Note: the PDK is modified. The flow below ran on IHP SG13G2 with a modified .lib file, in which the cells' delays, pin capacitances and power were randomly rescaled. The results are therefore not those of the original IHP SG13G2. The other PDK files (.lef, .gds, wire RC) are unchanged.

File: config.mk
export PLATFORM = ihp-sg13g2
export DESIGN_NAME = i2c_bus_monitor
export DESIGN_NICKNAME = d
export VERILOG_FILES = /design/src/rtl/i2c_state_pkg.sv /design/src/rtl/i2c_input_filter.sv /design/src/rtl/i2c_bus_monitor.sv
export SDC_FILE = /design/constraint.sdc
export NUM_CORES = 1
export LEC_CHECK = 0
export ABC_CLOCK_PERIOD_IN_PS = 1500
export BUFFER_PORTS_ARGS = -buffer_cell sg13g2_buf_4
export CAP_MARGIN = 10
export CORE_MARGIN = 20
export CORE_UTILIZATION = 35
export DETAILED_ROUTE_END_ITERATION = 8
export HOLD_SLACK_MARGIN = 0.02
export LIB_FILES = /design/modified/sg13g2_stdcell_typ_1p20V_25C.lib
export MAX_ROUTING_LAYER = Metal4
export PLACE_DENSITY = 0.61
export SETUP_SLACK_MARGIN = 0.05
export SKIP_LAST_GASP = 1
export SLEW_MARGIN = 10
export SYNTH_ARGS = -nofsm -noshare
export SYNTH_HDL_FRONTEND = slang
export SYNTH_HIERARCHICAL = 1
export SYNTH_SLANG_ARGS = --single-unit
File: constraint.sdc
create_clock -name clk -period 1.5 [get_ports clk]
set_input_delay 0.075 -clock clk [delete_from_list [all_inputs] [get_ports clk]]
set_output_delay 0.075 -clock clk [all_outputs]
set_load 0.02 [all_outputs]
File: src/rtl/i2c_state_pkg.sv
// i2c_state_pkg: shared widths, ACK slot index and transfer-state encoding for the I2C bus monitor.
package i2c_state_pkg;
    localparam int I2C_BIT_CNT_W = 4;
    localparam logic [I2C_BIT_CNT_W-1:0] I2C_ACK_SLOT = 4'd8;
    localparam int I2C_ADDR_W = 7;
    typedef enum logic [1:0] {MON_IDLE, MON_ADDR, MON_XFER} mon_state_t;
endpackage

File: src/rtl/i2c_input_filter.sv
// i2c_input_filter: pad synchroniser plus optional stability filter (I2C_GLITCH_FILTER_EN).
module i2c_input_filter #(
    parameter int SYNC_STAGES = 2,
    parameter int FILTER_LEN = 3
) (
    input  logic clk,
    input  logic rst,
    input  logic raw,
    output logic filt
);
    logic [SYNC_STAGES-1:0] sync;
    if (SYNC_STAGES < 2 || SYNC_STAGES > 4 || FILTER_LEN < 1 || FILTER_LEN > 15) begin : g_bad_param
        $error("i2c_input_filter: SYNC_STAGES must be 2..4 and FILTER_LEN 1..15");
    end
    always_ff @(posedge clk)
        if (rst) sync <= '1;
        else sync <= {sync[SYNC_STAGES-2:0], raw};
`ifdef I2C_GLITCH_FILTER_EN
    logic [3:0] run;
    // run counts consecutive cycles the synchronised value disagrees with filt
    always_ff @(posedge clk) begin
        if (rst) begin
            run <= '0;
            filt <= 1'b1;
        end else if (sync[SYNC_STAGES-1] == filt) begin
            run <= '0;
        end else if (run == 4'(FILTER_LEN - 1)) begin
            run <= '0;
            filt <= sync[SYNC_STAGES-1];
        end else begin
            run <= run + 4'd1;
        end
    end
`else
    assign filt = sync[SYNC_STAGES-1];
`endif
endmodule

File: src/rtl/i2c_bus_monitor.sv
// i2c_bus_monitor: START/STOP detection, bit counting, byte capture and address decode.
// Define I2C_GLITCH_FILTER_EN to add the FILTER_LEN stability filter on both pads.
module i2c_bus_monitor
    import i2c_state_pkg::*;
#(
    parameter int SYNC_STAGES = 2,
    parameter int FILTER_LEN = 3,
    parameter logic [I2C_ADDR_W-1:0] DEV_ADDR = 7'h3C
) (
    input  logic                     clk,
    input  logic                     rst,
    input  logic                     scl_in,
    input  logic                     sda_in,
    output logic                     scl_rise,
    output logic                     scl_fall,
    output logic                     start_cond,
    output logic                     stop_cond,
    output logic                     bus_busy,
    output logic [I2C_BIT_CNT_W-1:0] clock_count,
    output logic [7:0]               rx_byte,
    output logic                     byte_valid,
    output logic                     address_match,
    output logic                     read_bit,
    output logic                     write_bit,
    output logic                     received_nack
);
    logic scl_f, sda_f, scl_p, sda_p;
    logic rise_c, fall_c, start_c, stop_c, bit_rise, byte_done;
    logic [6:0] shreg;
    logic [7:0] byte_c;
    mon_state_t state, state_n;

    i2c_input_filter #(.SYNC_STAGES(SYNC_STAGES), .FILTER_LEN(FILTER_LEN)) u_scl (
        .clk(clk), .rst(rst), .raw(scl_in), .filt(scl_f)
    );
    i2c_input_filter #(.SYNC_STAGES(SYNC_STAGES), .FILTER_LEN(FILTER_LEN)) u_sda (
        .clk(clk), .rst(rst), .raw(sda_in), .filt(sda_f)
    );

    // SDA edges only count as conditions when SCL is high in both samples
    assign rise_c    = ~scl_p & scl_f;
    assign fall_c    = scl_p & ~scl_f;
    assign start_c   = scl_p & scl_f & sda_p & ~sda_f;
    assign stop_c    = scl_p & scl_f & ~sda_p & sda_f;
    assign bit_rise  = rise_c & (state != MON_IDLE);
    assign byte_done = bit_rise & (clock_count == 4'd7);
    assign byte_c    = {shreg, sda_f};
    assign bus_busy  = state != MON_IDLE;

    always_comb begin
        state_n = start_c ? MON_ADDR :
                  stop_c ? MON_IDLE :
                  (byte_done && state == MON_ADDR) ? MON_XFER : state;
    end

    always_ff @(posedge clk)
        if (rst) state <= MON_IDLE;
        else state <= state_n;

    always_ff @(posedge clk) begin
        if (rst) begin
            scl_p <= 1'b1;
            sda_p <= 1'b1;
            scl_rise <= 1'b0;
            scl_fall <= 1'b0;
            start_cond <= 1'b0;
            stop_cond <= 1'b0;
            byte_valid <= 1'b0;
            clock_count <= '0;
            shreg <= '0;
            rx_byte <= '0;
            address_match <= 1'b0;
            read_bit <= 1'b0;
            write_bit <= 1'b0;
            received_nack <= 1'b0;
        end else begin
            scl_p <= scl_f;
            sda_p <= sda_f;
            scl_rise <= rise_c;
            scl_fall <= fall_c;
            start_cond <= start_c;
            stop_cond <= stop_c;
            byte_valid <= byte_done & ~start_c & ~stop_c;
            if (start_c || stop_c) begin
                clock_count <= '0;
                shreg <= '0;
                address_match <= 1'b0;
                read_bit <= 1'b0;
                write_bit <= 1'b0;
                received_nack <= 1'b0;
            end else if (bit_rise) begin
                clock_count <= (clock_count == I2C_ACK_SLOT) ? '0 : clock_count + 4'd1;
                if (clock_count != I2C_ACK_SLOT) shreg <= byte_c[6:0];
                if (byte_done) rx_byte <= byte_c;
                if (byte_done && state == MON_ADDR) begin
                    address_match <= byte_c[7:1] == DEV_ADDR;
                    read_bit <= byte_c[0];
                    write_bit <= ~byte_c[0];
                end
                if (clock_count == I2C_ACK_SLOT && state == MON_XFER && read_bit && sda_f)
                    received_nack <= 1'b1;
            end
        end
    end
endmodule

File: ihp-sg13g2_excerpts/config.mk
# Excerpt of ihp-sg13g2/config.mk
# The design's config.mk overrides what is set with ?=.
export DONT_USE_CELLS += \
sg13g2_lgcp_1 \
sg13g2_sighold \
sg13g2_slgcp_1 \
sg13g2_dfrbp_2
export IO_PLACER_V ?= Metal2
export IO_PLACER_H ?= Metal3
export MIN_ROUTING_LAYER    ?= Metal2
export MAX_ROUTING_LAYER    ?= Metal5
File: ihp-sg13g2_excerpts/tech.lef
# Excerpt of ihp-sg13g2/lef/sg13g2_tech.lef
LAYER Metal1
  TYPE ROUTING ;
  DIRECTION HORIZONTAL ;
  PITCH 0.42 ;
  WIDTH 0.16 ;
END Metal1
LAYER Metal2
  TYPE ROUTING ;
  DIRECTION VERTICAL ;
  PITCH 0.48 ;
  WIDTH 0.20 ;
END Metal2
LAYER Metal3
  TYPE ROUTING ;
  DIRECTION HORIZONTAL ;
  PITCH 0.42 ;
  WIDTH 0.20 ;
END Metal3
LAYER Metal4
  TYPE ROUTING ;
  DIRECTION VERTICAL ;
  PITCH 0.48 ;
  WIDTH 0.20 ;
END Metal4
LAYER Metal5
  TYPE ROUTING ;
  DIRECTION HORIZONTAL ;
  PITCH 0.42 ;
  WIDTH 0.20 ;
END Metal5
# Excerpt of ihp-sg13g2/lef/sg13g2_stdcell.lef
SITE CoreSite
  CLASS CORE ;
  SIZE 0.48 BY 3.78 ;
END CoreSite
File: ihp-sg13g2_excerpts/setRC.tcl
# Excerpt of ihp-sg13g2/setRC.tcl
# Resistance in kohm and capacitance in pF, per um of wire. Final timing uses extracted values instead.
set_layer_rc -layer Metal2 -resistance 2.53519E-03 -capacitance 1.69121E-04
set_layer_rc -layer Metal3 -resistance 1.54329E-03 -capacitance 1.82832E-04
set_layer_rc -layer Metal4 -resistance 6.31424E-04 -capacitance 1.66454E-04
set_layer_rc -layer Metal5 -resistance 6.84051E-04 -capacitance 8.57431E-05
set_wire_rc -signal -resistance 2.07259E-03 -capacitance 1.73072E-04
set_wire_rc -clock -resistance 2.48603E-03 -capacitance 1.44812E-04
File: ihp-sg13g2_excerpts/modified/cells.lib
/* Modified .lib (not the original IHP SG13G2 values) */
/* Excerpt of the modified library that the flow read. Cells: for some kinds of gate, the type with
   the most instances after synthesis of run 1. Some cells of the worst setup path after layout of
   run 1 are included. Some of that path's arcs have their delay table, with only the index points
   near the path's slews and loads. The other tables are samples, cut to their first index points.
   Other cells, attributes and tables are omitted. */
/* /design/modified/sg13g2_stdcell_typ_1p20V_25C.lib (modified) */
library (sg13g2_stdcell_typ_1p20V_25C) {
  delay_model : table_lookup;
  capacitive_load_unit (1,pf);
  leakage_power_unit : "1pW";
  time_unit : "1ns";
  voltage_unit : "1V";
  nom_voltage : 1.2;
  power_lut_template (POWER_7x7ds1) {
    variable_1 : input_transition_time;
    variable_2 : total_output_net_capacitance;
  }
  lu_table_template (TIMING_DELAY_7x7ds1) {
    variable_1 : input_net_transition;
    variable_2 : total_output_net_capacitance;
  }
  power_lut_template (passive_POWER_7x1ds1) {
    variable_1 : input_transition_time;
  }
  cell (sg13g2_a21oi_1) {
    area : 9.072;
    cell_leakage_power : 84.713;
    pin (Y) {
      direction : "output";
      function : "!((A1*A2)+B1)";
      timing () {
        related_pin : "A2";
        timing_sense : negative_unate;
        timing_type : combinational;
        cell_fall (TIMING_DELAY_7x7ds1) {
          index_1 ("0.0186, 0.0966, 0.174");
          index_2 ("0.001, 0.0234");
          values ( \
            "0.0341066, 0.10783", \
            "0.0565697, 0.136955", \
            "0.0713356, 0.16218" \
          );
        }
      }
      internal_power () {
        related_pin : "B1";
        rise_power (POWER_7x7ds1) {
          index_1 ("0.0186, 0.0966, 0.174");
          index_2 ("0.001, 0.0234");
          values ( \
            "0.00337331, 0.00404636", \
            "0.0032839, 0.00367202", \
            "0.00351554, 0.00355687" \
          );
        }
      }
    }
    pin (A1) {
      direction : "input";
      capacitance : 0.00328517;
      rise_capacitance : 0.00325465;
      fall_capacitance : 0.00331569;
    }
    pin (A2) {
      direction : "input";
      capacitance : 0.00332394;
      rise_capacitance : 0.00337444;
      fall_capacitance : 0.00327344;
    }
    pin (B1) {
      direction : "input";
      capacitance : 0.00313734;
      rise_capacitance : 0.00321419;
      fall_capacitance : 0.00306049;
    }
  }
  cell (sg13g2_and4_1) {
    area : 14.5152;
    cell_leakage_power : 89.6263;
    pin (X) {
      direction : "output";
      function : "(A*B*C*D)";
      timing () {
        related_pin : "A";
        timing_sense : positive_unate;
        timing_type : combinational;
        cell_rise (TIMING_DELAY_7x7ds1) {
          index_1 ("0.0186, 0.0966, 0.174");
          index_2 ("0.001, 0.0234");
          values ( \
            "0.105818, 0.182885", \
            "0.13379, 0.211494", \
            "0.156635, 0.235192" \
          );
        }
      }
    }
    pin (A) {
      direction : "input";
      capacitance : 0.00334138;
      rise_capacitance : 0.00332252;
      fall_capacitance : 0.00336023;
    }
    pin (B) {
      direction : "input";
      capacitance : 0.00351906;
      rise_capacitance : 0.00356767;
      fall_capacitance : 0.00347045;
    }
    pin (C) {
      direction : "input";
      capacitance : 0.00351258;
      rise_capacitance : 0.00357431;
      fall_capacitance : 0.00345085;
    }
    pin (D) {
      direction : "input";
      capacitance : 0.0035238;
      rise_capacitance : 0.00359884;
      fall_capacitance : 0.00344875;
    }
  }
  cell (sg13g2_buf_1) {
    area : 7.2576;
    cell_leakage_power : 56.2617;
    pin (X) {
      direction : "output";
      function : "A";
      timing () {
        related_pin : "A";
        timing_sense : positive_unate;
        timing_type : combinational;
        cell_rise (TIMING_DELAY_7x7ds1) {
          index_1 ("0.0186, 0.0966");
          index_2 ("0.001, 0.0234");
          values ( \
            "0.0382697, 0.0887925", \
            "0.0638902, 0.114906" \
          );
        }
      }
    }
    pin (A) {
      direction : "input";
      capacitance : 0.00226339;
      rise_capacitance : 0.00229273;
      fall_capacitance : 0.00223405;
    }
  }
  cell (sg13g2_dfrbpq_1) {
    area : 48.9888;
    cell_leakage_power : 301.204;
    pin (Q) {
      direction : "output";
      function : "IQ";
      timing () {
        related_pin : "CLK";
        timing_sense : non_unate;
        timing_type : rising_edge;
        cell_rise (TIMING_DELAY_7x7ds1) {
          index_1 ("0.0186, 0.0966");
          index_2 ("0.0234, 0.039");
          values ( \
            "0.192754, 0.230439", \
            "0.225941, 0.263727" \
          );
        }
      }
    }
    pin (CLK) {
      direction : "input";
      capacitance : 0.0026035;
      rise_capacitance : 0.00279119;
      fall_capacitance : 0.00238453;
      internal_power () {
        rise_power (passive_POWER_7x1ds1) {
          index_1 ("0.0186, 0.0966, 0.174");
          values ( \
            "0.0165702, 0.0159907, 0.0160303" \
          );
        }
      }
    }
    pin (D) {
      direction : "input";
      capacitance : 0.00133444;
      rise_capacitance : 0.00132496;
      fall_capacitance : 0.00134394;
    }
    pin (RESET_B) {
      direction : "input";
      capacitance : 0.00478146;
      rise_capacitance : 0.00479079;
      fall_capacitance : 0.00477368;
    }
    ff (IQ,IQN) {
      clear : "RESET_B'";
      clocked_on : "CLK";
      next_state : "D";
    }
  }
  cell (sg13g2_inv_1) {
    area : 5.4432;
    cell_leakage_power : 32.7617;
    pin (Y) {
      direction : "output";
      function : "!(A)";
      timing () {
        related_pin : "A";
        timing_sense : negative_unate;
        timing_type : combinational;
        cell_rise (TIMING_DELAY_7x7ds1) {
          index_1 ("0.0186, 0.0966, 0.174");
          index_2 ("0.001, 0.0234");
          values ( \
            "0.0255002, 0.105272", \
            "0.0493934, 0.15795", \
            "0.0613295, 0.199677" \
          );
        }
      }
    }
    pin (A) {
      direction : "input";
      capacitance : 0.00361299;
      rise_capacitance : 0.00367819;
      fall_capacitance : 0.00354779;
    }
  }
  cell (sg13g2_nand2_1) {
    area : 7.2576;
    cell_leakage_power : 69.0588;
    pin (Y) {
      direction : "output";
      function : "!(A*B)";
      internal_power () {
        related_pin : "B";
        rise_power (POWER_7x7ds1) {
          index_1 ("0.0186, 0.0966");
          index_2 ("0.001, 0.0234, 0.039");
          values ( \
            "0.00249359, 0.0026822, 0.00265065", \
            "0.00229858, 0.00250818, 0.00251482" \
          );
        }
      }
    }
    pin (A) {
      direction : "input";
      capacitance : 0.00308795;
      rise_capacitance : 0.00313257;
      fall_capacitance : 0.00304332;
    }
    pin (B) {
      direction : "input";
      capacitance : 0.00318659;
      rise_capacitance : 0.00331275;
      fall_capacitance : 0.00306041;
    }
  }
  cell (sg13g2_nand2b_1) {
    area : 9.072;
    pin (Y) {
      direction : "output";
      function : "!(!A_N*B)";
      timing () {
        related_pin : "A_N";
        timing_sense : positive_unate;
        timing_type : combinational;
        cell_rise (TIMING_DELAY_7x7ds1) {
          index_1 ("0.174, 0.3294, 0.6408");
          index_2 ("0.001, 0.0234");
          values ( \
            "0.139482, 0.226791", \
            "0.178308, 0.268551", \
            "0.230768, 0.329132" \
          );
        }
      }
    }
    pin (A_N) {
      direction : "input";
      capacitance : 0.00239913;
      rise_capacitance : 0.00243115;
      fall_capacitance : 0.00236712;
    }
    pin (B) {
      direction : "input";
      capacitance : 0.00323715;
      rise_capacitance : 0.00336377;
      fall_capacitance : 0.00311053;
    }
  }
  cell (sg13g2_nand3_1) {
    area : 9.072;
    pin (Y) {
      direction : "output";
      function : "!(A*B*C)";
      timing () {
        related_pin : "B";
        timing_sense : negative_unate;
        timing_type : combinational;
        cell_fall (TIMING_DELAY_7x7ds1) {
          index_1 ("0.0966, 0.174");
          index_2 ("0.001, 0.0234");
          values ( \
            "0.103884, 0.292215", \
            "0.126332, 0.33354" \
          );
        }
      }
    }
    pin (A) {
      direction : "input";
      capacitance : 0.00308135;
      rise_capacitance : 0.00311984;
      fall_capacitance : 0.00304287;
    }
    pin (B) {
      direction : "input";
      capacitance : 0.00322015;
      rise_capacitance : 0.00333295;
      fall_capacitance : 0.00310735;
    }
    pin (C) {
      direction : "input";
      capacitance : 0.00318771;
      rise_capacitance : 0.00331727;
      fall_capacitance : 0.00305816;
    }
  }
  cell (sg13g2_nor2_1) {
    area : 7.2576;
    cell_leakage_power : 47.2664;
    pin (Y) {
      direction : "output";
      function : "!(A+B)";
    }
    pin (A) {
      direction : "input";
      capacitance : 0.00386166;
      rise_capacitance : 0.00382547;
      fall_capacitance : 0.00389786;
    }
    pin (B) {
      direction : "input";
      capacitance : 0.00370721;
      rise_capacitance : 0.00380082;
      fall_capacitance : 0.00361358;
    }
  }
  cell (sg13g2_nor4_2) {
    area : 21.7728;
    pin (Y) {
      direction : "output";
      function : "!(A+B+C+D)";
      timing () {
        related_pin : "C";
        timing_sense : negative_unate;
        timing_type : combinational;
        cell_rise (TIMING_DELAY_7x7ds1) {
          index_1 ("0.174, 0.3294, 0.6408");
          index_2 ("0.001, 0.0468");
          values ( \
            "0.136323, 0.433594", \
            "0.160063, 0.484776", \
            "0.191505, 0.577423" \
          );
        }
      }
    }
    pin (A) {
      direction : "input";
      capacitance : 0.00731378;
      rise_capacitance : 0.00722928;
      fall_capacitance : 0.00739826;
    }
    pin (B) {
      direction : "input";
      capacitance : 0.00726079;
      rise_capacitance : 0.00723876;
      fall_capacitance : 0.00728281;
    }
    pin (C) {
      direction : "input";
      capacitance : 0.00720352;
      rise_capacitance : 0.00723919;
      fall_capacitance : 0.00716784;
    }
    pin (D) {
      direction : "input";
      capacitance : 0.00702814;
      rise_capacitance : 0.00726272;
      fall_capacitance : 0.00679356;
    }
  }
  cell (sg13g2_o21ai_1) {
    area : 9.072;
    cell_leakage_power : 67.1192;
    pin (Y) {
      direction : "output";
      function : "!((A1+A2)*B1)";
      timing () {
        related_pin : "A1";
        timing_sense : negative_unate;
        timing_type : combinational;
        cell_rise (TIMING_DELAY_7x7ds1) {
          index_1 ("0.0186, 0.0966");
          index_2 ("0.001, 0.0234, 0.039");
          values ( \
            "0.0621626, 0.207973, 0.307815", \
            "0.0886739, 0.23811, 0.338215" \
          );
        }
      }
    }
    pin (A1) {
      direction : "input";
      capacitance : 0.0047876;
      rise_capacitance : 0.00491914;
      fall_capacitance : 0.00465607;
    }
    pin (A2) {
      direction : "input";
      capacitance : 0.00474365;
      rise_capacitance : 0.00500911;
      fall_capacitance : 0.0044782;
    }
    pin (B1) {
      direction : "input";
      capacitance : 0.00455767;
      rise_capacitance : 0.00468546;
      fall_capacitance : 0.00442989;
    }
  }
  cell (sg13g2_or2_1) {
    area : 9.072;
    cell_leakage_power : 91.916;
    pin (X) {
      direction : "output";
      function : "(A+B)";
      timing () {
        related_pin : "A";
        timing_sense : positive_unate;
        timing_type : combinational;
        cell_rise (TIMING_DELAY_7x7ds1) {
          index_1 ("0.0186, 0.0966, 0.174");
          index_2 ("0.001, 0.0234, 0.039");
          values ( \
            "0.0620034, 0.134575, 0.182351", \
            "0.102883, 0.176031, 0.223865", \
            "0.129247, 0.20335, 0.25114" \
          );
        }
      }
    }
    pin (A) {
      direction : "input";
      capacitance : 0.00345625;
      rise_capacitance : 0.00344302;
      fall_capacitance : 0.00346947;
    }
    pin (B) {
      direction : "input";
      capacitance : 0.00321597;
      rise_capacitance : 0.00328854;
      fall_capacitance : 0.00314338;
    }
  }
  cell (sg13g2_tiehi) {
    area : 7.2576;
    cell_leakage_power : 47.6142;
    pin (L_HI) {
      direction : "output";
      function : "1";
    }
  }
  cell (sg13g2_xor2_1) {
    area : 14.5152;
    cell_leakage_power : 116.435;
    pin (X) {
      direction : "output";
      function : "(A^B)";
      timing () {
        related_pin : "A";
        timing_sense : non_unate;
        timing_type : combinational;
        cell_rise (TIMING_DELAY_7x7ds1) {
          index_1 ("0.0186, 0.0966, 0.174");
          index_2 ("0.001, 0.0234");
          values ( \
            "0.0458064, 0.14872", \
            "0.0681249, 0.174538", \
            "0.081783, 0.196271" \
          );
        }
      }
    }
    pin (A) {
      direction : "input";
      capacitance : 0.00764121;
      rise_capacitance : 0.00773215;
      fall_capacitance : 0.00755025;
    }
    pin (B) {
      direction : "input";
      capacitance : 0.00683036;
      rise_capacitance : 0.0069383;
      fall_capacitance : 0.00672242;
    }
  }
}
The following results are with the modified .lib, not the original.
# == Yosys cells after proc, flatten, opt, wreduce, memory -nomap -nowiden ==
# Index checks and enable logic that the tools add are counted.
# totals
out_inout_bits,22
reg_bits,36
wordCells,60
# op_classes
n_reduce_logical,13
addsub,1
n_bitwise,18
mux,4
eq_ne,6
# op_table
operator,n
$and A1 B1 Y1,11
$eq A7 B6 Y1 const B,1
$not A1 Y1,7
$reduce_and A2 Y1,3
$add A4 B1 Y4 const B,1
$eq A4 B3 Y1 const B,1
$eq A4 B4 Y1 const B,1
$logic_and A1 B1 Y1,4
$mux W4,1
$ne A4 B4 Y1 const B,1
$mux W1,3
$reduce_and A3 Y1,1
$reduce_bool A3 Y1,1
$reduce_or A3 Y1,1
$eq A2 B1 Y1 const B,1
$eq A2 B2 Y1 const B,1
$reduce_bool A2 Y1,1
$reduce_or A2 Y1,1
$logic_or A1 B1 Y1,1

# == Logic depth before layout (Yosys ltp) ==
# Gate-level depths: netlist of run 1.
# depth
depth_word,8
mapped_depth,6
depth_no_buf,5

# == Modules after synthesis ==
# Netlist of run 1, hierarchy kept.
# by_module_without_submodules
module,area_per_inst_um2,seq_area_each_um2,n_inst,cells_per_inst
i2c_bus_monitor,2607.3,1567.6,1,149
i2c_input_filter,123.4,98.0,2,5

# == Least setup slack after synthesis of run 1 ==
# OpenSTA, ideal clock, no wires.
# synth_path
path_kind,register -> register
from,register clock_count[0]
to,register read_bit
path_stages_with_launch,5
t_arrival_ps,1078
required_ps,1394
n_path_buf,0
slack_ps,316
path_cell_list,dfrbpq_1 -> nand3_1 -> nor4_2 -> nand2b_1 -> a21oi_1
# synth_between
elab_chain_cells,4
# synth_lines
element,line_no,text
"start, declared",i2c_bus_monitor.sv:19,"output logic [I2C_BIT_CNT_W-1:0] clock_count,"
"start signal, assigned",i2c_bus_monitor.sv:92,clock_count <= (clock_count == I2C_ACK_SLOT) ? '0 : clock_count + 4'd1;
$eq A4 B3 Y1,i2c_bus_monitor.sv:46,assign byte_done = bit_rise & (clock_count == 4'd7);
$and A1 B1 Y1,i2c_bus_monitor.sv:46,
$logic_and A1 B1 Y1,i2c_bus_monitor.sv:95,if (byte_done && state == MON_ADDR) begin
$reduce_and A2 Y1 (no source line),-,
"end signal, assigned",i2c_bus_monitor.sv:97,read_bit <= byte_c[0];
"end, declared",i2c_bus_monitor.sv:23,"output logic read_bit,"
# Every way passes these cells.
# A chain may end at the register's enable or synchronous reset.

# == Worst setup path after layout of run 1 ==
# layout_path
from,register clock_count[0]
to,register write_bit
# layout_between
elab_chain_cells,4
# layout_lines
element,line_no,text
$eq A4 B3 Y1,i2c_bus_monitor.sv:46,
$and A1 B1 Y1,i2c_bus_monitor.sv:46,
$logic_and A1 B1 Y1,i2c_bus_monitor.sv:95,
$reduce_and A2 Y1 (no source line),-,
"end signal, assigned",i2c_bus_monitor.sv:98,write_bit <= ~byte_c[0];
"end, declared",i2c_bus_monitor.sv:24,"output logic write_bit,"
# Every way passes these cells.

# == Cells and area after synthesis of run 1, for the excerpt's cell types ==
# synth_cells_by_type
cell_type,n,total_area_um2
dfrbpq_1,36,1763.6
nand2_1,25,181.4
a21oi_1,22,199.6
nand2b_1,14,127.0
nor2_1,10,72.6
inv_1,9,49.0
buf_1,7,50.8
nand3_1,5,45.4
or2_1,5,45.4
o21ai_1,3,27.2
tiehi,3,21.8
nor4_2,2,43.5
and4_1,2,29.0
xor2_1,2,29.0
types not in the excerpt (10),14,168.7
total,159,2854.1

# == Cell delays on the worst setup path of the routed design of run 1 ==
# Loads are pin plus wire capacitance. Wire resistance can move a delay away from a plain table lookup.
# layout_launch
path_kind,register -> register
launch_clock_arrival_ns,0.1629
# layout_arcs
cell_type,pins,edge_in_out,input_wire_delay_ns,in_slew_ns,fanout,load_pF,arc_delay_ns
dfrbpq_1,CLK to Q,rise to rise,0.0000,0.0287,7,0.0300,0.2127
nand3_1,B to Y,rise to fall,0.0003,0.1106,3,0.0155,0.2321
nor4_2,C to Y,fall to rise,0.0001,0.2039,8,0.0374,0.3806
nand2b_1,A_N to Y,rise to rise,0.0008,0.3815,1,0.0042,0.2003
a21oi_1,A2 to Y,rise to fall,0.0000,0.0550,1,0.0024,0.0492
# layout_capture
t_arrival_ns,1.2390
required_ns,1.5647
slack_ns,0.3257

The following results are with the modified .lib, not the original.
==> impl_metrics.env, run 1 <==
export IMPL_status="finished clean"
export IMPL_regArea_mm2=0.00176
export IMPL_rsz0062_at_grt="no"
export IMPL_ys_types=24
export IMPL_fin_cells=231
export IMPL_fin_crit_ns=1.17
export IMPL_cts_resized=0
export IMPL_power_density_mw_per_mm2=702
export IMPL_r2r_start="clock_count[0]$_SDFFE_PP0P_"
export IMPL_dieArea_mm2=0.0170
export IMPL_syn_area_mm2=0.00285
export IMPL_postRouteAntennaNets=0
export IMPL_io_buffers=25
export IMPL_critPathBufInv=0
export IMPL_tightest_slew_ns=0.381
export IMPL_cp_max_fo=8
export IMPL_max_stage_delay_ns=0.38
export IMPL_nNetsFinal=233
export IMPL_wire_per_inst_um=19.1
export IMPL_drive_gt1_share_pct=18.2
export IMPL_via_count=1156
export IMPL_core_area_mm2=0.00780
export IMPL_ir_drop_mv=4.60
export IMPL_grt_pass1_wl_um=7210
export IMPL_track_usage_pct=5.48
export IMPL_regToRegEndpoint="write_bit$_SDFFE_PP0P_"
export IMPL_grt_max_degree=9
export IMPL_p_leak_nw=217
export IMPL_ys_ff_latch=36
export IMPL_min_path_cells=2
export IMPL_antenna_found_initial=0
export IMPL_crit_arrival_ns=1.24
export IMPL_grtUsagemetal2_pct=10.2
export IMPL_tritoncts="done"
export IMPL_busiest_layer="Metal2"
export IMPL_setup_viol=0
export IMPL_hold_path_class="in2reg"
export IMPL_critical_path_top_delay_family="simple AND/OR/NAND/NOR gates"
export IMPL_drv_cap=0
export IMPL_slew_violations=0
export IMPL_crit_chain="nand3_1, nor4_2, nand2b_1, a21oi_1"
export IMPL_cts_setup_buffers=0
export IMPL_drv_fanout=0
export IMPL_first_pass_iters=3
export IMPL_routed_wl_um=4410
export IMPL_cts_max_level=3
export IMPL_critPathSlowestCell="nor4_2"
export IMPL_multi_input_comb_area_um2=969
export IMPL_end_kind="register"
export IMPL_yosysWarnings=5
export IMPL_cts_buffer_depth=2
export IMPL_die_h_um=130
export IMPL_std_cell_rows=23
export IMPL_syn_area_per_cell_um2=18.0
export IMPL_grt_use_metal3_pct=6.07
export IMPL_max_freq_mhz=852
export IMPL_antenna_cells=0
export IMPL_reg2reg_setup_slack_ns=0.33
export IMPL_drcViolationCount=0
export IMPL_cts_root_buffer="buf_4"
export IMPL_hold_path_startpoint="scl_in"
export IMPL_synthCells=159
export IMPL_min_to="u_scl/sync[0]$_SDFF_PP1_"
export IMPL_cts_sinks=36
export IMPL_ys_seq_area_share_pct=61.8
export IMPL_timing_final_hold_violations=0
export IMPL_ff2ff_path_depth=4
export IMPL_layout_common_cells="dfrbpq_1, tiehi, buf_4"
export IMPL_taps=0
export IMPL_numCtsBuffers=9
export IMPL_slew_headroom_pct=84.8
export IMPL_grt_pass1_vias=1190
export IMPL_dp_hpwl_um=3360
export IMPL_fin_skew_ns=0.00298
export IMPL_start_util_pct=36.6
export IMPL_syn_to_final_growth_pct=27.2
export IMPL_place_inst=218
export IMPL_fillers=480
export IMPL_clk_latency_ns=0.17
export IMPL_crit_type="reg2reg"
export IMPL_grtUsagemetal4_pct=0
export IMPL_setup_tns_final_ns=0
export IMPL_total_power_mw=2.55
export IMPL_crit_path_start_kind="register"
export IMPL_grt_ovfl_total=0
export IMPL_startpoint="clock_count[0]$_SDFFE_PP0P_"
export IMPL_drt_iter0_markers=41
export IMPL_vias_per_cell=5.00
export IMPL_timing_final_crit_share_pct=78.3
export IMPL_gp_congestion=0.599
export IMPL_io_pins=26
export IMPL_ctsHoldBuffers=0
export IMPL_timing_hold_ws_ns=0.0748
export IMPL_fp_dieW_um=130
export IMPL_clk_pin_slew_ns=0.03
export IMPL_cp_data_required_time_ns=1.56
[power breakdown]
part,internal (mW),switching [mW]
Sequential,1.94,0.00487
Clock,0.336,0.215
Combinational,0.0209,0.0325
[layout make-up]
cell class | instances | area share, %
sequential | 36 | 48.6
multi-input combinational | 104 | 26.7
timing repair buffer | 33 | 11.6
tie | 36 | 7.20
clock buffer | 13 | 4.60
inverter | 9 | 1.35
[flip-flops by register name, summed over array words and instances (netlist names), 2 cells and up]
signal and cells:
rx_byte 8, shreg 7, clock_count 4, state 2, u_scl/sync 2, u_sda/sync 2
[Yosys cell counts]
cell	instances	area share, %
and4_1	2	1.0
a221oi_1	1	0.51
nand3b_1	2	0.89
a21oi_1	22	7.0
nor2_1	10	2.5
nand2b_1	14	4.5
nor2b_1	2	0.64
xor2_1	2	1.0
dfrbpq_1	36	62
or4_2	1	0.57
nor4_1	3	1.1
nand2b_2	1	0.51
xnor2_1	1	0.51
and2_1	1	0.32
tiehi	3	0.76
nand3_1	5	1.6
nor4_2	2	1.5
a21o_1	1	0.45
o21ai_1	3	0.95
nand2_1	25	6.4
buf_1	7	1.8
nand4_1	1	0.38
or2_1	5	1.6
inv_1	9	1.7
[worst max-delay path by stage]
stage                                   endpoint  cells past startpoint
after floorplan            read_bit$_SDFFE_PP0P_                      4
after global placement    write_bit$_SDFFE_PP0P_                      4
after detailed placement  write_bit$_SDFFE_PP0P_                      4
after CTS                 write_bit$_SDFFE_PP0P_                      4
after global routing       read_bit$_SDFFE_PP0P_                      4
final                     write_bit$_SDFFE_PP0P_                      4
[metal layers]
| metal | wire, um | up-vias | part of all wire, % |
|---|---|---|---|
| Metal1 | - | 654 | - |
| Metal2 | 2390 | 494 | 54 |
| Metal3 | 1990 | 8 | 45 |
| Metal4 | 26 | 0 | 0.59 |
| Metal5 | 0 | - | 0 |
[metrics by stage]
stage | cell area, um2 | setup slack (ns) | utilization (%)
after floorplan | 3090 | 0.316 | -
after global placement | 3460 | 0.332 | 44.4
after detailed placement | 3460 | 0.292 | 44.4
after CTS | 3630 | 0.284 | 46.5
after global routing | 3630 | 0.177 | 46.5
final | 3630 | 0.326 | 46.5
[logic make-up (layout without fill, tap and decap cells)]
logic type      Yosys count  count (layout)  share of synthesized area [%]
compound gates           27              27                           8.90
buf+inv                  16              55                           3.50
simple gates             74              74                           23.5
flops                    36              36                           61.8
other cells               3              36                          0.763
xor+xnor                  3               3                           1.53
No activity file was read; power rests on OpenSTA's default activity.
==> inputs of run 2 (changes only) <==
--- a/config.mk
+++ b/config.mk
@@ -5,7 +5,7 @@
 export SDC_FILE = /design/constraint.sdc
 export NUM_CORES = 1
 export LEC_CHECK = 0
-export ABC_CLOCK_PERIOD_IN_PS = 1500
+export ABC_CLOCK_PERIOD_IN_PS = 1100
 export BUFFER_PORTS_ARGS = -buffer_cell sg13g2_buf_4
 export CAP_MARGIN = 10
 export CORE_MARGIN = 20
==> constraint.sdc (replaced) <==
create_clock -name clk -period 1.1 [get_ports clk]
set_input_delay 0.055 -clock clk [delete_from_list [all_inputs] [get_ports clk]]
set_output_delay 0.055 -clock clk [all_outputs]
set_load 0.02 [all_outputs]
The following results are with the modified .lib, not the original.
==> impl_metrics.env, run 2 (synthesis results as in run 1) <==
export IMPL_status="finished clean"
export IMPL_track_usage_pct=5.75
export IMPL_regArea_mm2=0.00177
export IMPL_layout_common_cells="tiehi, buf_4, dfrbpq_1"
export IMPL_swShare_pct=10.1
export IMPL_hold_path_class="in2reg"
export IMPL_grt_pass1_wl_um=7800
export IMPL_rsz0062_at_grt="yes"
export IMPL_ctsHoldBuffers=0
export IMPL_syn_to_final_growth_pct=30.8
export IMPL_p_sw_mw=0.358
export IMPL_wire_per_inst_um=18.7
export IMPL_end_kind="register"
export IMPL_cts_root_buffer="buf_4"
export IMPL_seqPwrFrac_pct=75.1
export IMPL_setup_tns_final_ns=0
export IMPL_cp_max_fo=8
export IMPL_drv_cap=0
export IMPL_pwr_share_comb_pct=2.2
export IMPL_reg_top3="rx_byte: 8 flops, shreg: 7 flops, clock_count: 4 flops"
export IMPL_max_freq_mhz=1000
export IMPL_timing_final_crit_share_pct=90.6
export IMPL_critPathSlowestCell="nand2b_2"
export IMPL_setup_viol=0
export IMPL_clk_pin_slew_ns=0.03
export IMPL_p_leak_nw=208
export IMPL_utilization_pct=47.8
export IMPL_slew_violations=0
export IMPL_drt_iter0_markers=70
export IMPL_die_h_um=130
export IMPL_taps=0
export IMPL_antenna_found_initial=0
export IMPL_reg2reg_setup_slack_ns=0.10
export IMPL_cp_data_required_time_ns=1.16
export IMPL_std_cell_rows=23
export IMPL_placed_area_mm2=0.00352
export IMPL_timing_final_hold_violations=0
export IMPL_fillers=484
export IMPL_fp_dieW_um=130
export IMPL_cts_buffer_depth=2
export IMPL_antenna_cells=0
export IMPL_clk_latency_ns=0.17
export IMPL_nNetsFinal=242
export IMPL_io_buffers=25
export IMPL_grt_ovfl_total=0
export IMPL_critPathBufInv=2
export IMPL_dp_hpwl_um=3520
export IMPL_dieArea_mm2=0.0170
export IMPL_power_share_clock_pct=22.7
export IMPL_ir_drop_mv=4.85
export IMPL_io_pins=26
export IMPL_core_area_mm2=0.00780
export IMPL_cts_sinks=36
export IMPL_start_util_pct=36.6
export IMPL_first_pass_iters=4
export IMPL_grt_pass1_vias=1348
export IMPL_cts_max_level=3
export IMPL_grt_max_degree=9
export IMPL_tritoncts="done"
export IMPL_internal_power_mw=3.17
export IMPL_fin_skew_ns=0.00749
export IMPL_multi_input_comb_area_um2=969
export IMPL_drive_gt1_share_pct=19.8
export IMPL_gp_congestion=0.588
export IMPL_numCtsBuffers=9
export IMPL_vias_per_cell=4.99
export IMPL_via_count=1212
export IMPL_slew_headroom_pct=92.6
export IMPL_drcViolationCount=0
export IMPL_max_stage_delay_ns=0.18
export IMPL_final_area_mm2=0.00373
export IMPL_fin_crit_ns=0.996
export IMPL_routed_wl_um=4540
export IMPL_postRouteAntennaNets=0
export IMPL_layout_commonest_cell="tiehi"
export IMPL_crit_chain="nand2b_2, buf_1, nor4_2, buf_1, nand2b_1, a21oi_1"
export IMPL_crit_arrival_ns=1.06
export IMPL_top_register="rx_byte"
export IMPL_crit_type="reg2reg"
export IMPL_power_density_mw_per_mm2=946
export IMPL_tightest_slew_ns=0.185
export IMPL_critical_path_top_delay_family="simple AND/OR/NAND/NOR gates"
export IMPL_crit_path_start_kind="register"
export IMPL_drv_fanout=0
export IMPL_largest_register_ffs=8
export IMPL_cp_common_cell="buf_1"
[run 2: path summary, 6_finish.rpt]
path	start	end	cells after the start
setup / recovery	scl_p$_SDFF_PP1_	address_match$_SDFFE_PP0P_	6
hold / removal	sda_in	u_sda/sync[0]$_SDFF_PP1_	2
setup reg to reg	scl_p$_SDFF_PP1_	address_match$_SDFFE_PP0P_	6
hold reg to reg	u_scl/sync[0]$_SDFF_PP1_	u_scl/sync[1]$_SDFF_PP1_	1
[run 2: power by group through the flow]
| stage | clock, mW | combinational (mW) | sequential [mW] |
|---|---|---|---|
| 6_report | 0.802 | 0.0764 | 2.65 |
| 5_1_grt | 0.892 | 0.0865 | 2.65 |
| 4_1_cts | 0.832 | 0.0750 | 2.65 |
| 3_5_place_dp | 0 | 0.0749 | 2.68 |
| 3_3_place_gp | 0 | 0.0747 | 2.68 |
| 2_1_floorplan | 0 | 0.0499 | 2.68 |
[run 2: area by class of cell]
type | instances | share of cell area [%]
flip-flops and latches | 36 | 47.4
multi-input cells | 104 | 25.9
repair buffers | 42 | 13.3
tie cells | 36 | 7.00
clock buffers | 16 | 5.05
inverters | 9 | 1.31
[run 2: metrics by stage]
stage | std cells | setup slack [ns] | total power [mW] | hold WS, ns
final | 243 | 0.104 | 3.53 | 0.0551
after global routing | 243 | 0.0367 | 3.63 | 0.0401
after CTS | 241 | 0.0823 | 3.56 | 0.0481
after detailed placement | 225 | 0.0858 | 2.75 | 0.222
after global placement | 225 | 0.0967 | 2.75 | 0.220
after floorplan | 192 | 0.0224 | 2.73 | 0.157
[run 2: worst reg2reg max path: stages (launching register included)]
cell and delay (ns):
dfrbpq_1 0.17, nand2b_2 0.18, buf_1 0.08, nor4_2 0.13, buf_1 0.15, nand2b_1 0.14, a21oi_1 0.04
[run 2: metal layers]
layer | wire (um) | track usage, % | part of all wire (%)
Metal5 | 0 | - | 0
Metal4 | 34 | 0 | 0.75
Metal2 | 2420 | 10.5 | 53
Metal3 | 2080 | 6.50 | 46
[run 2: repair_timing]
action                     CTS  global route
setup endpoints to repair    0            13
gates resized for setup      0             4
setup buffers                0             2
==> inputs of run 3 (changes only) <==
--- a/config.mk
+++ b/config.mk
@@ -5,7 +5,7 @@
 export SDC_FILE = /design/constraint.sdc
 export NUM_CORES = 1
 export LEC_CHECK = 0
-export ABC_CLOCK_PERIOD_IN_PS = 1100
+export ABC_CLOCK_PERIOD_IN_PS = 1200
 export BUFFER_PORTS_ARGS = -buffer_cell sg13g2_buf_4
 export CAP_MARGIN = 10
 export CORE_MARGIN = 20
==> constraint.sdc (replaced) <==
create_clock -name clk -period 1.2 [get_ports clk]
set_input_delay 0.06 -clock clk [delete_from_list [all_inputs] [get_ports clk]]
set_output_delay 0.06 -clock clk [all_outputs]
set_load 0.02 [all_outputs]
The following results are with the modified .lib, not the original.
==> impl_metrics.env, run 3 (synthesis results as in run 1) <==
export IMPL_syn_to_final_growth_pct=29.0
export IMPL_crit_arrival_ns=1.09
export IMPL_grt_pass1_vias=1260
export IMPL_die_h_um=130
export IMPL_cts_root_buffer="buf_4"
export IMPL_critical_path_top_delay_family="simple AND/OR/NAND/NOR gates"
export IMPL_layout_common_cells="tiehi, dfrbpq_1, buf_4"
export IMPL_fin_skew_ns=0.00374
export IMPL_cp_common_cell="buf_1"
export IMPL_std_cell_rows=23
export IMPL_grt_pass1_wl_um=7680
export IMPL_cts_max_level=3
export IMPL_power_density_mw_per_mm2=877
export IMPL_crit_chain="nand3_1, buf_1, or4_2, buf_1, nand2_1, a21oi_1"
export IMPL_rsz0062_at_grt="no"
export IMPL_ctsHoldBuffers=0
export IMPL_min_to="u_scl/sync[0]$_SDFF_PP1_"
export IMPL_layout_commonest_cell="tiehi"
export IMPL_track_usage_pct=5.79
export IMPL_drv_cap=0
export IMPL_fin_cells=237
export IMPL_dieArea_mm2=0.0170
export IMPL_core_area_mm2=0.00780
export IMPL_place_ws_ns=0.171
export IMPL_nNetsFinal=236
export IMPL_top_register="rx_byte"
export IMPL_swShare_pct=9.89
export IMPL_taps=0
export IMPL_max_freq_mhz=968
export IMPL_setup_viol=0
export IMPL_setup_tns_final_ns=0
export IMPL_cts_buffer_depth=2
export IMPL_cp_data_required_time_ns=1.26
export IMPL_crit_type="reg2reg"
export IMPL_critPathSlowestCell="or4_2"
export IMPL_wire_per_inst_um=19.0
export IMPL_postRouteAntennaNets=0
export IMPL_cts_sinks=36
export IMPL_start_util_pct=36.6
export IMPL_via_count=1176
export IMPL_grt_ovfl_total=0
export IMPL_timing_hold_ws_ns=0.0570
export IMPL_cp_max_fo=8
export IMPL_timing_final_crit_share_pct=86.1
export IMPL_grt_max_degree=9
export IMPL_ff2ff_path_depth=6
export IMPL_slew_headroom_pct=88.4
export IMPL_gp_congestion=0.598
export IMPL_io_pins=26
export IMPL_io_buffers=25
export IMPL_first_pass_iters=4
export IMPL_clk_latency_ns=0.17
export IMPL_vias_per_cell=4.96
export IMPL_crit_path_start_kind="register"
export IMPL_power_share_clock_pct=22.5
export IMPL_p_leak_nw=212
export IMPL_reg_top3="rx_byte: 8 flops, shreg: 7 flops, clock_count: 4 flops"
export IMPL_pwr_share_comb_pct=2.1
export IMPL_max_stage_delay_ns=0.24
export IMPL_largest_register_ffs=8
export IMPL_tritoncts="done"
export IMPL_placed_area_mm2=0.00349
export IMPL_routed_wl_um=4510
export IMPL_clk_pin_slew_ns=0.03
export IMPL_regToRegEndpoint="rx_byte[6]$_SDFFE_PP0P_"
export IMPL_place_inst=221
export IMPL_drive_gt1_share_pct=19.0
export IMPL_status="finished clean"
export IMPL_critPathBufInv=2
export IMPL_end_kind="register"
export IMPL_fin_ws_ns=0.167
export IMPL_hold_path_startpoint="scl_in"
export IMPL_antenna_cells=0
export IMPL_r2r_start="clock_count[1]$_SDFFE_PP0P_"
export IMPL_slew_violations=0
export IMPL_drt_iter0_markers=65
export IMPL_drv_fanout=0
export IMPL_seqPwrFrac_pct=75.4
export IMPL_drcViolationCount=0
export IMPL_tightest_slew_ns=0.291
export IMPL_final_area_mm2=0.00368
export IMPL_fin_crit_ns=1.03
export IMPL_fp_dieW_um=130
export IMPL_antenna_found_initial=0
export IMPL_ir_drop_mv=4.60
export IMPL_reg2reg_setup_slack_ns=0.17
export IMPL_hold_path_class="in2reg"
export IMPL_min_path_cells=2
export IMPL_dp_hpwl_um=3430
export IMPL_p_sw_mw=0.319
export IMPL_internal_power_mw=2.91
export IMPL_timing_final_hold_violations=0
export IMPL_numCtsBuffers=9
run 3: through the flow:
stage,power (mW),util (%)
finish,3.23,47.2
global route,3.31,47.2
CTS,3.25,47.1
detailed placement,2.52,44.7
global placement,2.52,44.7
floorplan,2.50,-
run 3: what timing repair did:
item                                    in CTS  in global routing
gates resized for setup                      0                  1
setup buffers                                0                  0
endpoints found under the setup margin       0                  1
run 3: routing by layer:
layer,wire length [um],GRT usage [%],vias up
Metal3,1990,6.48,24
Metal1,-,-,674
Metal5,0,-,-
Metal2,2350,10.6,478
Metal4,169,0.0551,0
run 3: worst max path at each step:
stage	from	to	slack (ns)	cells past startpoint
2_1_floorplan	clock_count[1]$_SDFFE_PP0P_	read_bit$_SDFFE_PP0P_	0.06	4
3_3_place_gp	scl_p$_SDFF_PP1_	shreg[2]$_SDFFE_PP0P_	0.18	5
3_5_place_dp	clock_count[1]$_SDFFE_PP0P_	rx_byte[7]$_SDFFE_PP0P_	0.17	6
4_1_cts	scl_p$_SDFF_PP1_	rx_byte[3]$_SDFFE_PP0P_	0.16	6
5_1_grt	scl_p$_SDFF_PP1_	rx_byte[3]$_SDFFE_PP0P_	0.07	6
6_report	clock_count[1]$_SDFFE_PP0P_	rx_byte[6]$_SDFFE_PP0P_	0.17	6
run 3: area by class of cell:
cell class / instances / area (um2)
Multi-Input combinational cell: 104 / 973
Tie cell: 36 / 261
Clock buffer: 16 / 189
Sequential cell: 36 / 1770
Fill cell: 487 / 4120
Inverter: 9 / 49.0
Timing Repair Buffer: 36 / 445
run 3: power groups by stage:
stage	Clock (mW)	Combinational [mW]	Sequential, mW
3_5_place_dp	0	0.0665	2.45
2_1_floorplan	0	0.0457	2.45
5_1_grt	0.804	0.0775	2.43
4_1_cts	0.754	0.0667	2.43
3_3_place_gp	0	0.0664	2.45
6_report	0.727	0.0673	2.43
